`config.mk`:
```
export PLATFORM = asap7
export DESIGN_NAME = uart_bus_bridge
export DESIGN_NICKNAME = d
export VERILOG_FILES = /design/src/rtl/uart_bus_bridge.sv
export SDC_FILE = /design/constraint.sdc
export NUM_CORES = 1
export LEC_CHECK = 0
export BUFFER_PORTS_ARGS = -buffer_cell BUFx3_ASAP7_75t_R
export CAP_MARGIN = 20
export CORE_UTILIZATION = 60
export CORNER = BC
export DETAILED_ROUTE_END_ITERATION = 7
export GPL_TIMING_DRIVEN = 0
export PLACE_DENSITY = 0.95
export RECOVER_POWER = 50
export SYNTH_ARGS = -nofsm -noshare
export SYNTH_HDL_FRONTEND = slang
export SYNTH_SLANG_ARGS = --single-unit
```
`constraint.sdc`:
```
# times in ps, capacitances in fF
create_clock -name clock -period 432 [get_ports clock]
set_input_delay 21.6 -clock clock [delete_from_list [all_inputs] [get_ports clock]]
set_output_delay 21.6 -clock clock [all_outputs]
set_load 5 [all_outputs]
```
`src/rtl/uart_bus_bridge.sv`:
```
// Host command bridge: UART RX bytes -> framed 32-bit bus read/write -> UART TX reply.
// Latency: one RX byte consumed every two cycles; bus phase waits for busAck; reply one byte per two cycles.
// Backpressure: rxPop only while rxValid, txPush only after txReady; a stalled bus holds until reset.
module uart_bus_bridge #(
    parameter int TIMEOUT = 100_000
) (
    input  logic        clock,
    input  logic        reset,
    input  logic [7:0]  rxByte,
    input  logic        rxValid,
    output logic        rxPop,
    output logic [7:0]  txByte,
    output logic        txPush,
    input  logic        txReady,
    output logic [31:0] busAddr,
    output logic [31:0] busWData,
    output logic        busWrite,
    output logic        busRead,
    input  logic [31:0] busRData,
    input  logic        busAck,
    output logic        idle
);

    localparam int CW = (TIMEOUT > 1) ? $clog2(TIMEOUT) : 1;
    localparam logic [CW-1:0] TIMER_RELOAD = CW'(TIMEOUT - 1);

    localparam logic [7:0] CMD_WRITE = 8'h57;
    localparam logic [7:0] CMD_READ  = 8'h52;
    localparam logic [7:0] REPLY_ACK = 8'h06;
    localparam logic [7:0] REPLY_NAK = 8'h15;

    typedef enum logic [2:0] {
        IDLE,
        ADDR,
        DATA,
        BUS,
        RESP,
        NAK
    } state_t;

    state_t         state;
    logic           cmdWrite;   // held opcode of the current frame: 1 = write, 0 = read
    logic [1:0]     idx;        // byte index within ADDR/DATA/RESP
    logic [31:0]    rdData;     // read data captured on busAck
    logic [CW-1:0]  timer;      // inter-byte timeout inside a frame
    logic [7:0]     respByte;

    assign idle = (state == IDLE);

    // Select the reply byte for the current RESP index (write: single ack, read: data MSB first).
    always_comb begin
        respByte = REPLY_ACK;
        if (!cmdWrite) begin
            case (idx)
                2'd0:    respByte = rdData[31:24];
                2'd1:    respByte = rdData[23:16];
                2'd2:    respByte = rdData[15:8];
                default: respByte = rdData[7:0];
            endcase
        end
    end

    // Frame FSM; rxPop/txPush are registered strobes, the byte is consumed/pushed while the strobe is high.
    always_ff @(posedge clock) begin
        if (reset) begin
            state    <= IDLE;
            cmdWrite <= 1'b0;
            idx      <= 2'd0;
            rdData   <= 32'd0;
            timer    <= '0;
            rxPop    <= 1'b0;
            txPush   <= 1'b0;
            txByte   <= 8'd0;
            busAddr  <= 32'd0;
            busWData <= 32'd0;
            busWrite <= 1'b0;
            busRead  <= 1'b0;
        end else begin
            case (state)
                IDLE: begin
                    if (rxPop) begin
                        rxPop <= 1'b0;
                        idx   <= 2'd0;
                        timer <= TIMER_RELOAD;
                        if (rxByte == CMD_WRITE) begin
                            cmdWrite <= 1'b1;
                            state    <= ADDR;
                        end else if (rxByte == CMD_READ) begin
                            cmdWrite <= 1'b0;
                            state    <= ADDR;
                        end else begin
                            state <= NAK;
                        end
                    end else begin
                        rxPop <= rxValid;
                    end
                end

                ADDR: begin
                    if (rxPop) begin
                        rxPop   <= 1'b0;
                        busAddr <= {busAddr[23:0], rxByte};
                        timer   <= TIMER_RELOAD;
                        idx     <= idx + 2'd1;
                        if (idx == 2'd3) begin
                            state <= cmdWrite ? DATA : BUS;
                        end
                    end else if (timer == '0) begin
                        state <= IDLE;
                    end else begin
                        timer <= timer - 1'b1;
                        rxPop <= rxValid;
                    end
                end

                DATA: begin
                    if (rxPop) begin
                        rxPop    <= 1'b0;
                        busWData <= {busWData[23:0], rxByte};
                        timer    <= TIMER_RELOAD;
                        idx      <= idx + 2'd1;
                        if (idx == 2'd3) begin
                            state <= BUS;
                        end
                    end else if (timer == '0) begin
                        state <= IDLE;
                    end else begin
                        timer <= timer - 1'b1;
                        rxPop <= rxValid;
                    end
                end

                BUS: begin
                    if (busRead || busWrite) begin
                        if (busAck) begin
                            busRead  <= 1'b0;
                            busWrite <= 1'b0;
                            rdData   <= busRData;
                            idx      <= 2'd0;
                            state    <= RESP;
                        end
                    end else begin
                        busWrite <= cmdWrite;
                        busRead  <= !cmdWrite;
                    end
                end

                RESP: begin
                    if (txPush) begin
                        txPush <= 1'b0;
                        if (cmdWrite || idx == 2'd3) begin
                            state <= IDLE;
                        end else begin
                            idx <= idx + 2'd1;
                        end
                    end else if (txReady) begin
                        txPush <= 1'b1;
                        txByte <= respByte;
                    end
                end

                NAK: begin
                    if (txPush) begin
                        txPush <= 1'b0;
                        state  <= IDLE;
                    end else if (txReady) begin
                        txPush <= 1'b1;
                        txByte <= REPLY_NAK;
                    end
                end

                default: state <= IDLE;
            endcase
        end
    end

endmodule
```
==> Word-level counts from Yosys, hierarchy flattened <==
Index checks and enable logic that the tools add are counted.
{ "totals": {"register_bits": 131, "output_inout_bits": 77, "wordCells": 105} }
{ "classes": {"n_addsub": 2, "eq_ne": 26, "muxes": 44, "reduce_logical": 21} }
{ "ops": {"columns": ["cell", "n"], "rows": [
  ["$mux W17", 3],
  ["$mux W8", 5],
  ["$mux W3", 13],
  ["$pmux W17 S2", 1],
  ["$ne A2 B2 Y1 const B", 12],
  ["$pmux W8 S3", 1],
  ["$pmux W3 S6", 1],
  ["$logic_not A17 Y1", 1],
  ["$sub A17 B1 Y17 const B", 1],
  ["$eq A8 B7 Y1 const B", 2],
  ["$pmux W8 S2", 1],
  ["$mux W2", 6],
  ["$mux W1", 11],
  ["$ne A3 B3 Y1 const B", 3],
  ["$reduce_and A3 Y1", 3],
  ["$pmux W2 S4", 1],
  ["$reduce_and A8 Y1", 1],
  ["$reduce_and A7 Y1", 1],
  ["$eq A3 B2 Y1 const B", 2],
  ["$eq A3 B3 Y1 const B", 2],
  ["$reduce_and A2 Y1", 3],
  ["$reduce_bool A2 Y1", 3],
  ["$reduce_and A5 Y1", 1],
  ["$eq A2 B2 Y1 const B", 2],
  ["other kinds (11)", 13]
]} }

==> Logic depth before layout (Yosys ltp) <==
Gate-level depths: netlist of run 1.
{ "depth": {"word_depth": 6, "depth_mapped": 8, "depth_no_buf": 6} }

==> Least setup slack after synthesis of run 1 <==
OpenSTA, ideal clock, no wires.
{ "synth_path": {"path_kind": "reg2reg", "start": "register state[0]", "end": "register rdData[13]", "arrival_time_ps": 183.7, "setup_slack_ps": 233.1, "stages_incl_launch_ff": 8, "n_path_buf": 2, "period_less_slack_ps": 198.9, "cell_sequence": "DFFHQNx1 > BUFx6f > INVx1 > AND3x1 > NAND2x1 > BUFx3 > NAND2x1 > OA211x2"} }
{ "synth_between": {"elab_chain_cells": 2} }
{ "synth_lines": {"columns": ["element", "line", "rtl"], "rows": [
  ["from (decl)", "41", "state_t state;"],
  ["from (signal assigned)", "106", "state <= cmdWrite ? DATA : BUS;"],
  ["$eq A3 B2 Y1", "79", "case (state)"],
  ["$reduce_and A3 Y1 (no source line)", null, null],
  ["to (signal assigned)", "138", "rdData <= busRData;"],
  ["to (decl)", "44", "logic [31:0] rdData;"]
]} }
Every way passes these cells.
A chain may end at the register's enable or synchronous reset.

==> Worst setup path after layout of run 1 <==
{ "layout_path": {"start": "register state[0]", "end": "register rdData[10]"} }
Same word-level chain as after synthesis.

==> run_results.csv, run 1 <==
group,metric,value,unit
cts,root_buffer,"BUFx4",
place,pre_cts_slack,214.6,ps
logic_synthesis,synth-seq-cells,131,
timing,min_period,228.9,ps
timing,timing.final.ws_setup,203.1,ps
layout,diodes,0,
cts,cts_tree,"done",
logic_synthesis,avgSynthCellArea,0.1279,sq um
pwr,irDropWorstVdd,5988,uV
routing,dr.pass1.iters,4,
logic_synthesis,synth_nets,747,
critical_path,cp-end-kind,"register",
logic_synthesis,syn_inst,702,
die,die_x,14.23,microns
routing,num_vias,7640,
critical_path,crit_start,"state[0]",
place,dp.cells,912,
timing,fmax,4369,MHz
hold_path,hp-class,"in -> reg",
cts,cts.sinks,131,
hold_path,hold_path_end,"rdData[12]",
global_routing,grt_pass1_vias,7060,
run_status,status,"completed",
logic_synthesis,synth_top_area_share,42.55,%
timing,fin_skew,6.946,ps
routing,drt_iter0_drc,213,
cts,numCtsBuffers,17,
timing,hold_violations,0,
critical_path,worstReg2RegStart,"state[0]",
routing,drtAntennaViolNets,0,
run,max-cap-violations,0,
timing,worst_slew_pin_slew,67.34,ps
logic_synthesis,async_flop_share,0,%
global_routing,grt_use_total,13.19,%
routing,drc,0,
logic_synthesis,yosysWarnings,1,
global_routing,grt_max_degree,17,
die,row_count,45,
global_routing,grt_pass1_wl,3359,microns
logic_synthesis,yosysMostFrequentCell,"DFFHQNx1",
pwr,p_per_area,15710,mW/mm^2
pwr,total_power,1.816,mW
layout,layout-drive-gt1-share,51.55,%
place,port_buffers,120,
layout,num-nets-final,1000,
die,die_area,202.5,sq um
pwr,leakagePower,78.63,nW
place,hpwl,1421,microns
logic_synthesis,ys.flop_type,"DFFHQNx1",
cts,htree_levels,4,
logic_synthesis,synth.cell_area,89.77,sq um
logic_synthesis,synth_cell_types,36,
critical_path,cp-start-kind,"register",
cts,clk_latency,65,ps
routing,wl,2239,microns
die,die_h,14.23,microns
routing,avgViaCountPerCell,7.221,
place,place_congestion,0.5785,
critical_path,worstSetupPathType,"reg -> reg",
logic_synthesis,synth.area.top_cells,"DFFHQNx1 43%, OA211x2 16%, NAND2x1 8.4%",
timing,timing.hold.ws,3.201,ps
logic_synthesis,ys_top_cells_by_count,"131 x DFFHQNx1, 123 x OA211x2, 114 x INVx1, 86 x NAND2x1, 39 x BUFx2",
global_routing,globalRouteOverflowTotal,0,
critical_path,reg2reg_depth,7,
timing,period_share,52.99,%
timing,fin_setup_tns,0,ps
cts,clk_pin_slew,12,ps
timing,rsz0062_at_grt,"no",
critical_path,crit_fanout,10,
critical_path,cp.required,485,ps
die,core_area,148.3,sq um
hold_path,hold_start,"busRData[12]",
critical_path,arrival,282,ps
layout,syn_to_final_growth,28.73,%
logic_synthesis,ys_seq_area_share,42.55,%
die,start_util,60.54,%
cts,cts_setup_buffers,0,
layout,fin_cells,1058,
die,io_pins,122,
logic_synthesis,yosysTopAreaCell,"DFFHQNx1",
hold_path,min_path_cells,4,
cts,cts_max_path_buffers,2,
timing,setup_viol,0,
timing,relSlewSlack,78.96,%
critical_path,r2r_slack,203,ps
routing,wire_per_inst,2.116,microns
timing,drv_slew,0,
critical_path,reg2reg_to,"rdData[10]",
repair_timing:
| action | CTS | global route |
|---|---|---|
| gates resized for setup | 0 | 0 |
| setup endpoints to repair | 0 | 0 |
| hold endpoints to repair | 57 | 29 |
| hold buffers | 87 | 27 |
how the worst max path moves through the flow:
stage	cells after the start	slack, ps	end
2_1_floorplan	7	233	rdData[13]
6_report	7	203	rdData[10]
4_1_cts	7	218	rdData[16]
3_3_place_gp	7	215	rdData[29]
5_1_grt	7	198	rdData[10]
3_5_place_dp	7	215	rdData[15]
flip-flops by register name, indices dropped and copies added (netlist names):
signal,count
idx,2
cmdWrite,1
txPush,1
busWrite,1
busRead,1
rdData,32
busWData,32
txByte,8
rxPop,1
state,3
busAddr,32
timer,17
cells by family after synthesis:
group                  Yosys count  synth area share, %
AND/OR/NAND/NOR                199                20.61
XOR/XNOR                         3               0.5360
buffers and inverters          172                10.83
AO/OA/AOI/OAI                  197                25.47
flip-flops                     131                42.55
cells in the final DEF, fill, tap and decap left out, types with 2 or more instances in the layout:
cell type  instances
AND4x1            11
OR3x1             37
INVx5              2
AND3x1            14
XNOR2x2            2
BUFx24             2
NAND3x1            2
DFFHQNx1         131
OA211x2          123
AND2x2            17
OAI22x1            5
BUFx12             3
NAND2x1           86
AO21x1            24
INVx1            115
BUFx6f             3
OR4x1              7
NOR2x1            11
AOI21x1            4
BUFx4f             3
BUFx2            238
NOR3x1             2
BUFx10            16
AND5x1             4
AO31x2             2
OR2x2              6
AOI211x1           6
OAI21x1            3
AO32x1             5
OA21x2            22
BUFx3             52
area by class of cell:
| cell class | instances | area (sq um) |
|---|---|---|
| plain buffers | 55 | 4.330 |
| clock buffers | 29 | 5.584 |
| clock inverters | 3 | 0.2770 |
| fillers | 639 | 32.72 |
| inverters | 117 | 5.176 |
| multi-input cells | 399 | 41.66 |
| flip-flops and latches | 131 | 38.20 |
| well taps | 90 | 2.624 |
| repair buffers | 234 | 17.71 |
worst max-delay path, stage by stage (launching register included):
cell      delay [ps]
DFFHQNx1          46
BUFx2             29
INVx1             18
AND3x1            40
NAND2x1           20
BUFx3             27
NAND2x1           12
OA211x2           21
where the power goes:
group          internal (mW)  leakage, nW  switching [mW]
Clock                  0.360         5.45           0.193
Sequential             0.552         21.5          0.0405
Combinational          0.304         51.6           0.367
Total                   1.22         78.6           0.600
per-layer routing:
| layer | routed length, microns | up-vias | GRT usage (%) |
|---|---|---|---|
| M5 | 64 | 0 | 4.100 |
| M2 | 727 | 4000 | 26.98 |
| M1 | - | 2911 | - |
| M3 | 1160 | 639 | 28.17 |
| M4 | 288 | 90 | 4.654 |
| M6 | 0 | 0 | 0 |
| M7 | 0 | - | 0 |
through the flow:
step	utilization, %	cell area [sq um]
floorplan	-	89.77
global placement	69.39	102.9
detailed placement	69.39	102.9
CTS	77.62	115.1
global route	77.94	115.6
finish	77.94	115.6
(Power assumes the default switching activity.)
==> run 2, diff against run 1 <==
ABC_AREA = 1   (was default)
CORE_UTILIZATION = 57   (was 60)
PLACE_DENSITY = 0.93   (was 0.95)
clock period = 211 ps   (was 432 ps; I/O delays follow)
==> run 2 against run 1 <==
Compared with the run above:
- the run now ends with setup timing unresolved
- register-to-register slack lost 210 ps
- flip-flop and latch count is the same
- hold slack is essentially flat
- largest cell class unchanged
==> run_results.csv, run 2 <==
group,metric,value,unit
run_status,status,"finished, violations left",
run_status,violations,"setup timing",
logic_synthesis,yosysWarnings,1,
timing,period_share,102.9,%
cts,numCtsBuffers,17,
timing,hold_violations,0,
place,place_congestion,0.5771,
timing,fin_setup_tns,-9.250,ps
cts,cts_max_path_buffers,2,
die,io_pins,122,
critical_path,cp-start-kind,"register",
timing,setup_viol,4,
critical_path,arrival,271,ps
pwr,leakagePower,86.60,nW
die,die_area,214.3,sq um
timing,min_period,217.1,ps
cts,cts_tree,"done",
logic_synthesis,synth_nets,773,
layout,syn_to_final_growth,35.36,%
pwr,p_per_area,34840,mW/mm^2
routing,wl,2756,microns
logic_synthesis,yosysMostFrequentCell,"DFFHQNx1",
layout,num-nets-final,1067,
cts,clk_latency,63,ps
logic_synthesis,synth.cell_area,91.05,sq um
layout,multi_input_area,44.45,sq um
critical_path,cp-end-kind,"register",
cts,htree_levels,4,
logic_synthesis,ys_top_cells_by_count,"131 x DFFHQNx1, 123 x INVx1, 115 x NAND2x1, 83 x OA21x2, 66 x OA211x2",
routing,drt_iter0_drc,183,
timing,drv_slew,0,
logic_synthesis,ys_seq_area_share,41.95,%
cts,clk_pin_slew,12,ps
logic_synthesis,avgSynthCellArea,0.1251,sq um
place,hpwl,1342,microns
layout,layout-drive-gt1-share,53.09,%
run,max-cap-violations,0,
die,core_area,156.3,sq um
routing,drtAntennaViolNets,0,
layout,ff_latch_area,38.29,sq um
critical_path,reg2reg_depth,7,
hold_path,min_path_cells,5,
critical_path,crit_fanout,10,
timing,worst_slew_pin_slew,49.62,ps
global_routing,grt_pass1_wl,3845,microns
layout,final_cell_mix,"187 x BUFx2, 126 x BUFx3, 125 x DFFHQNx1",
logic_synthesis,ys.flop_type,"DFFHQNx1",
hold_path,hold_path_end,"rdData[8]",
layout,diodes,0,
routing,avgViaCountPerCell,7.427,
hold_path,hold_start,"busRData[8]",
critical_path,reg2reg_to,"rdData[9]",
timing,timing.hold.ws,3.178,ps
routing,wire_per_inst,2.448,microns
global_routing,grt_max_degree,17,
layout,final_common_cell,"BUFx2",
pwr,irDropWorstVdd,13010,uV
place,dp.cells,940,
layout,fin_cells,1126,
logic_synthesis,synth.area.top_cells,"DFFHQNx1 42%, NAND2x1 11%, OA21x2 9.3%",
hold_path,hp-class,"in -> reg",
global_routing,grt_use_total,14.27,%
global_routing,globalRouteOverflowTotal,0,
logic_synthesis,synth_top_area_share,41.95,%
critical_path,cp.required,265,ps
routing,dr.pass1.iters,4,
global_routing,grt_pass1_vias,7596,
die,die_x,14.64,microns
critical_path,r2r_slack,-6,ps
die,row_count,46,
timing,fmax,4607,MHz
die,die_h,14.64,microns
logic_synthesis,syn_inst,728,
layout,fin_util,78.87,%
logic_synthesis,yosysTopAreaCell,"DFFHQNx1",
timing,timing.final.ws_setup,-6.074,ps
logic_synthesis,synth_cell_types,30,
routing,num_vias,8363,
critical_path,worstSetupPathType,"reg -> reg",
logic_synthesis,synth-seq-cells,131,
logic_synthesis,async_flop_share,0,%
timing,fin_skew,4.379,ps
timing,relSlewSlack,84.49,%
layout,fillers,493,
cts,cts.sinks,131,
cts,root_buffer,"BUFx4",
place,port_buffers,120,
critical_path,worstReg2RegStart,"state[2]",
die,start_util,58.27,%
routing,drc,0,
layout,reg_top3,"busAddr (32), busWData (32), rdData (32)",
-- run 2: logic make-up (layout without fill, tap and decap cells) --
group | after synthesis | count (layout) | share of synthesized area, %
flops | 131 | 131 | 41.95
buf+inv | 170 | 476 | 9.720
simple gates | 189 | 189 | 18.99
compound gates | 235 | 235 | 28.81
xor+xnor | 3 | 3 | 0.5284
-- run 2: worst max path at each step --
stage	start	endpoint	slack (ps)	cells past startpoint
2_1_floorplan	timer[0]	timer[5]	-3	8
3_3_place_gp	timer[5]	timer[13]	-18	8
3_5_place_dp	timer[0]	timer[14]	-23	8
4_1_cts	state[2]	rdData[0]	0.6	7
5_1_grt	state[2]	rdData[9]	-7	7
6_report	state[2]	rdData[9]	-6	7
-- run 2: repair_timing --
action | CTS | global route
gates resized for setup | 15 | 19
pin swaps | 3 | 4
endpoints found under the setup margin | 50 | 56
cloned | 1 | 0
hold buffers | 137 | 0
endpoints found under the hold margin | 78 | 0
setup buffers | 7 | 10
-- run 2: critical path, cell delays in order, from the launching register on --
cell and delay (ps):
DFFHQNx2 50, INVx3 12, OR3x2 31, OR3x1 24, BUFx3 23, BUFx4f 23
NAND2x1 15, OA211x2 23
-- run 2: area by class of cell --
type / count / area share, %
Sequential cell: 131 / 31.07
Buffer: 43 / 2.875
Clock buffer: 26 / 5.004
Tap cell: 92 / 2.177
Clock inverter: 5 / 0.3904
Multi-Input combinational cell: 427 / 36.07
Inverter: 127 / 4.649
Timing Repair Buffer: 275 / 17.77
-- run 2: stage by stage --
| step | setup WS (ps) | area (sq um) | power (mW) |
|---|---|---|---|
| after floorplan | -2.797 | 91.11 | 2.541 |
| after global placement | -17.90 | 104.3 | 2.743 |
| after detailed placement | -22.64 | 104.3 | 2.758 |
| after CTS | 0.5644 | 122.0 | 4.161 |
| after global routing | -7.311 | 123.2 | 4.380 |
| final | -6.074 | 123.2 | 4.293 |
-- run 2: power breakdown --
part	total (mW)	internal, mW	switching [mW]
clock network	1.28	0.854	0.430
registers	1.23	1.14	0.0871
logic	1.78	0.715	1.07
-- run 2: layer usage --
metal  global-route usage, %  routed length [microns]  vias to the layer above
M4                     4.262                      329                      186
M7                         0                        0                        -
M6                         0                        3                        0
M1                         -                        -                     2956
M3                     30.96                     1457                      915
M2                     27.81                      777                     4299
M5                     6.265                      188                        7
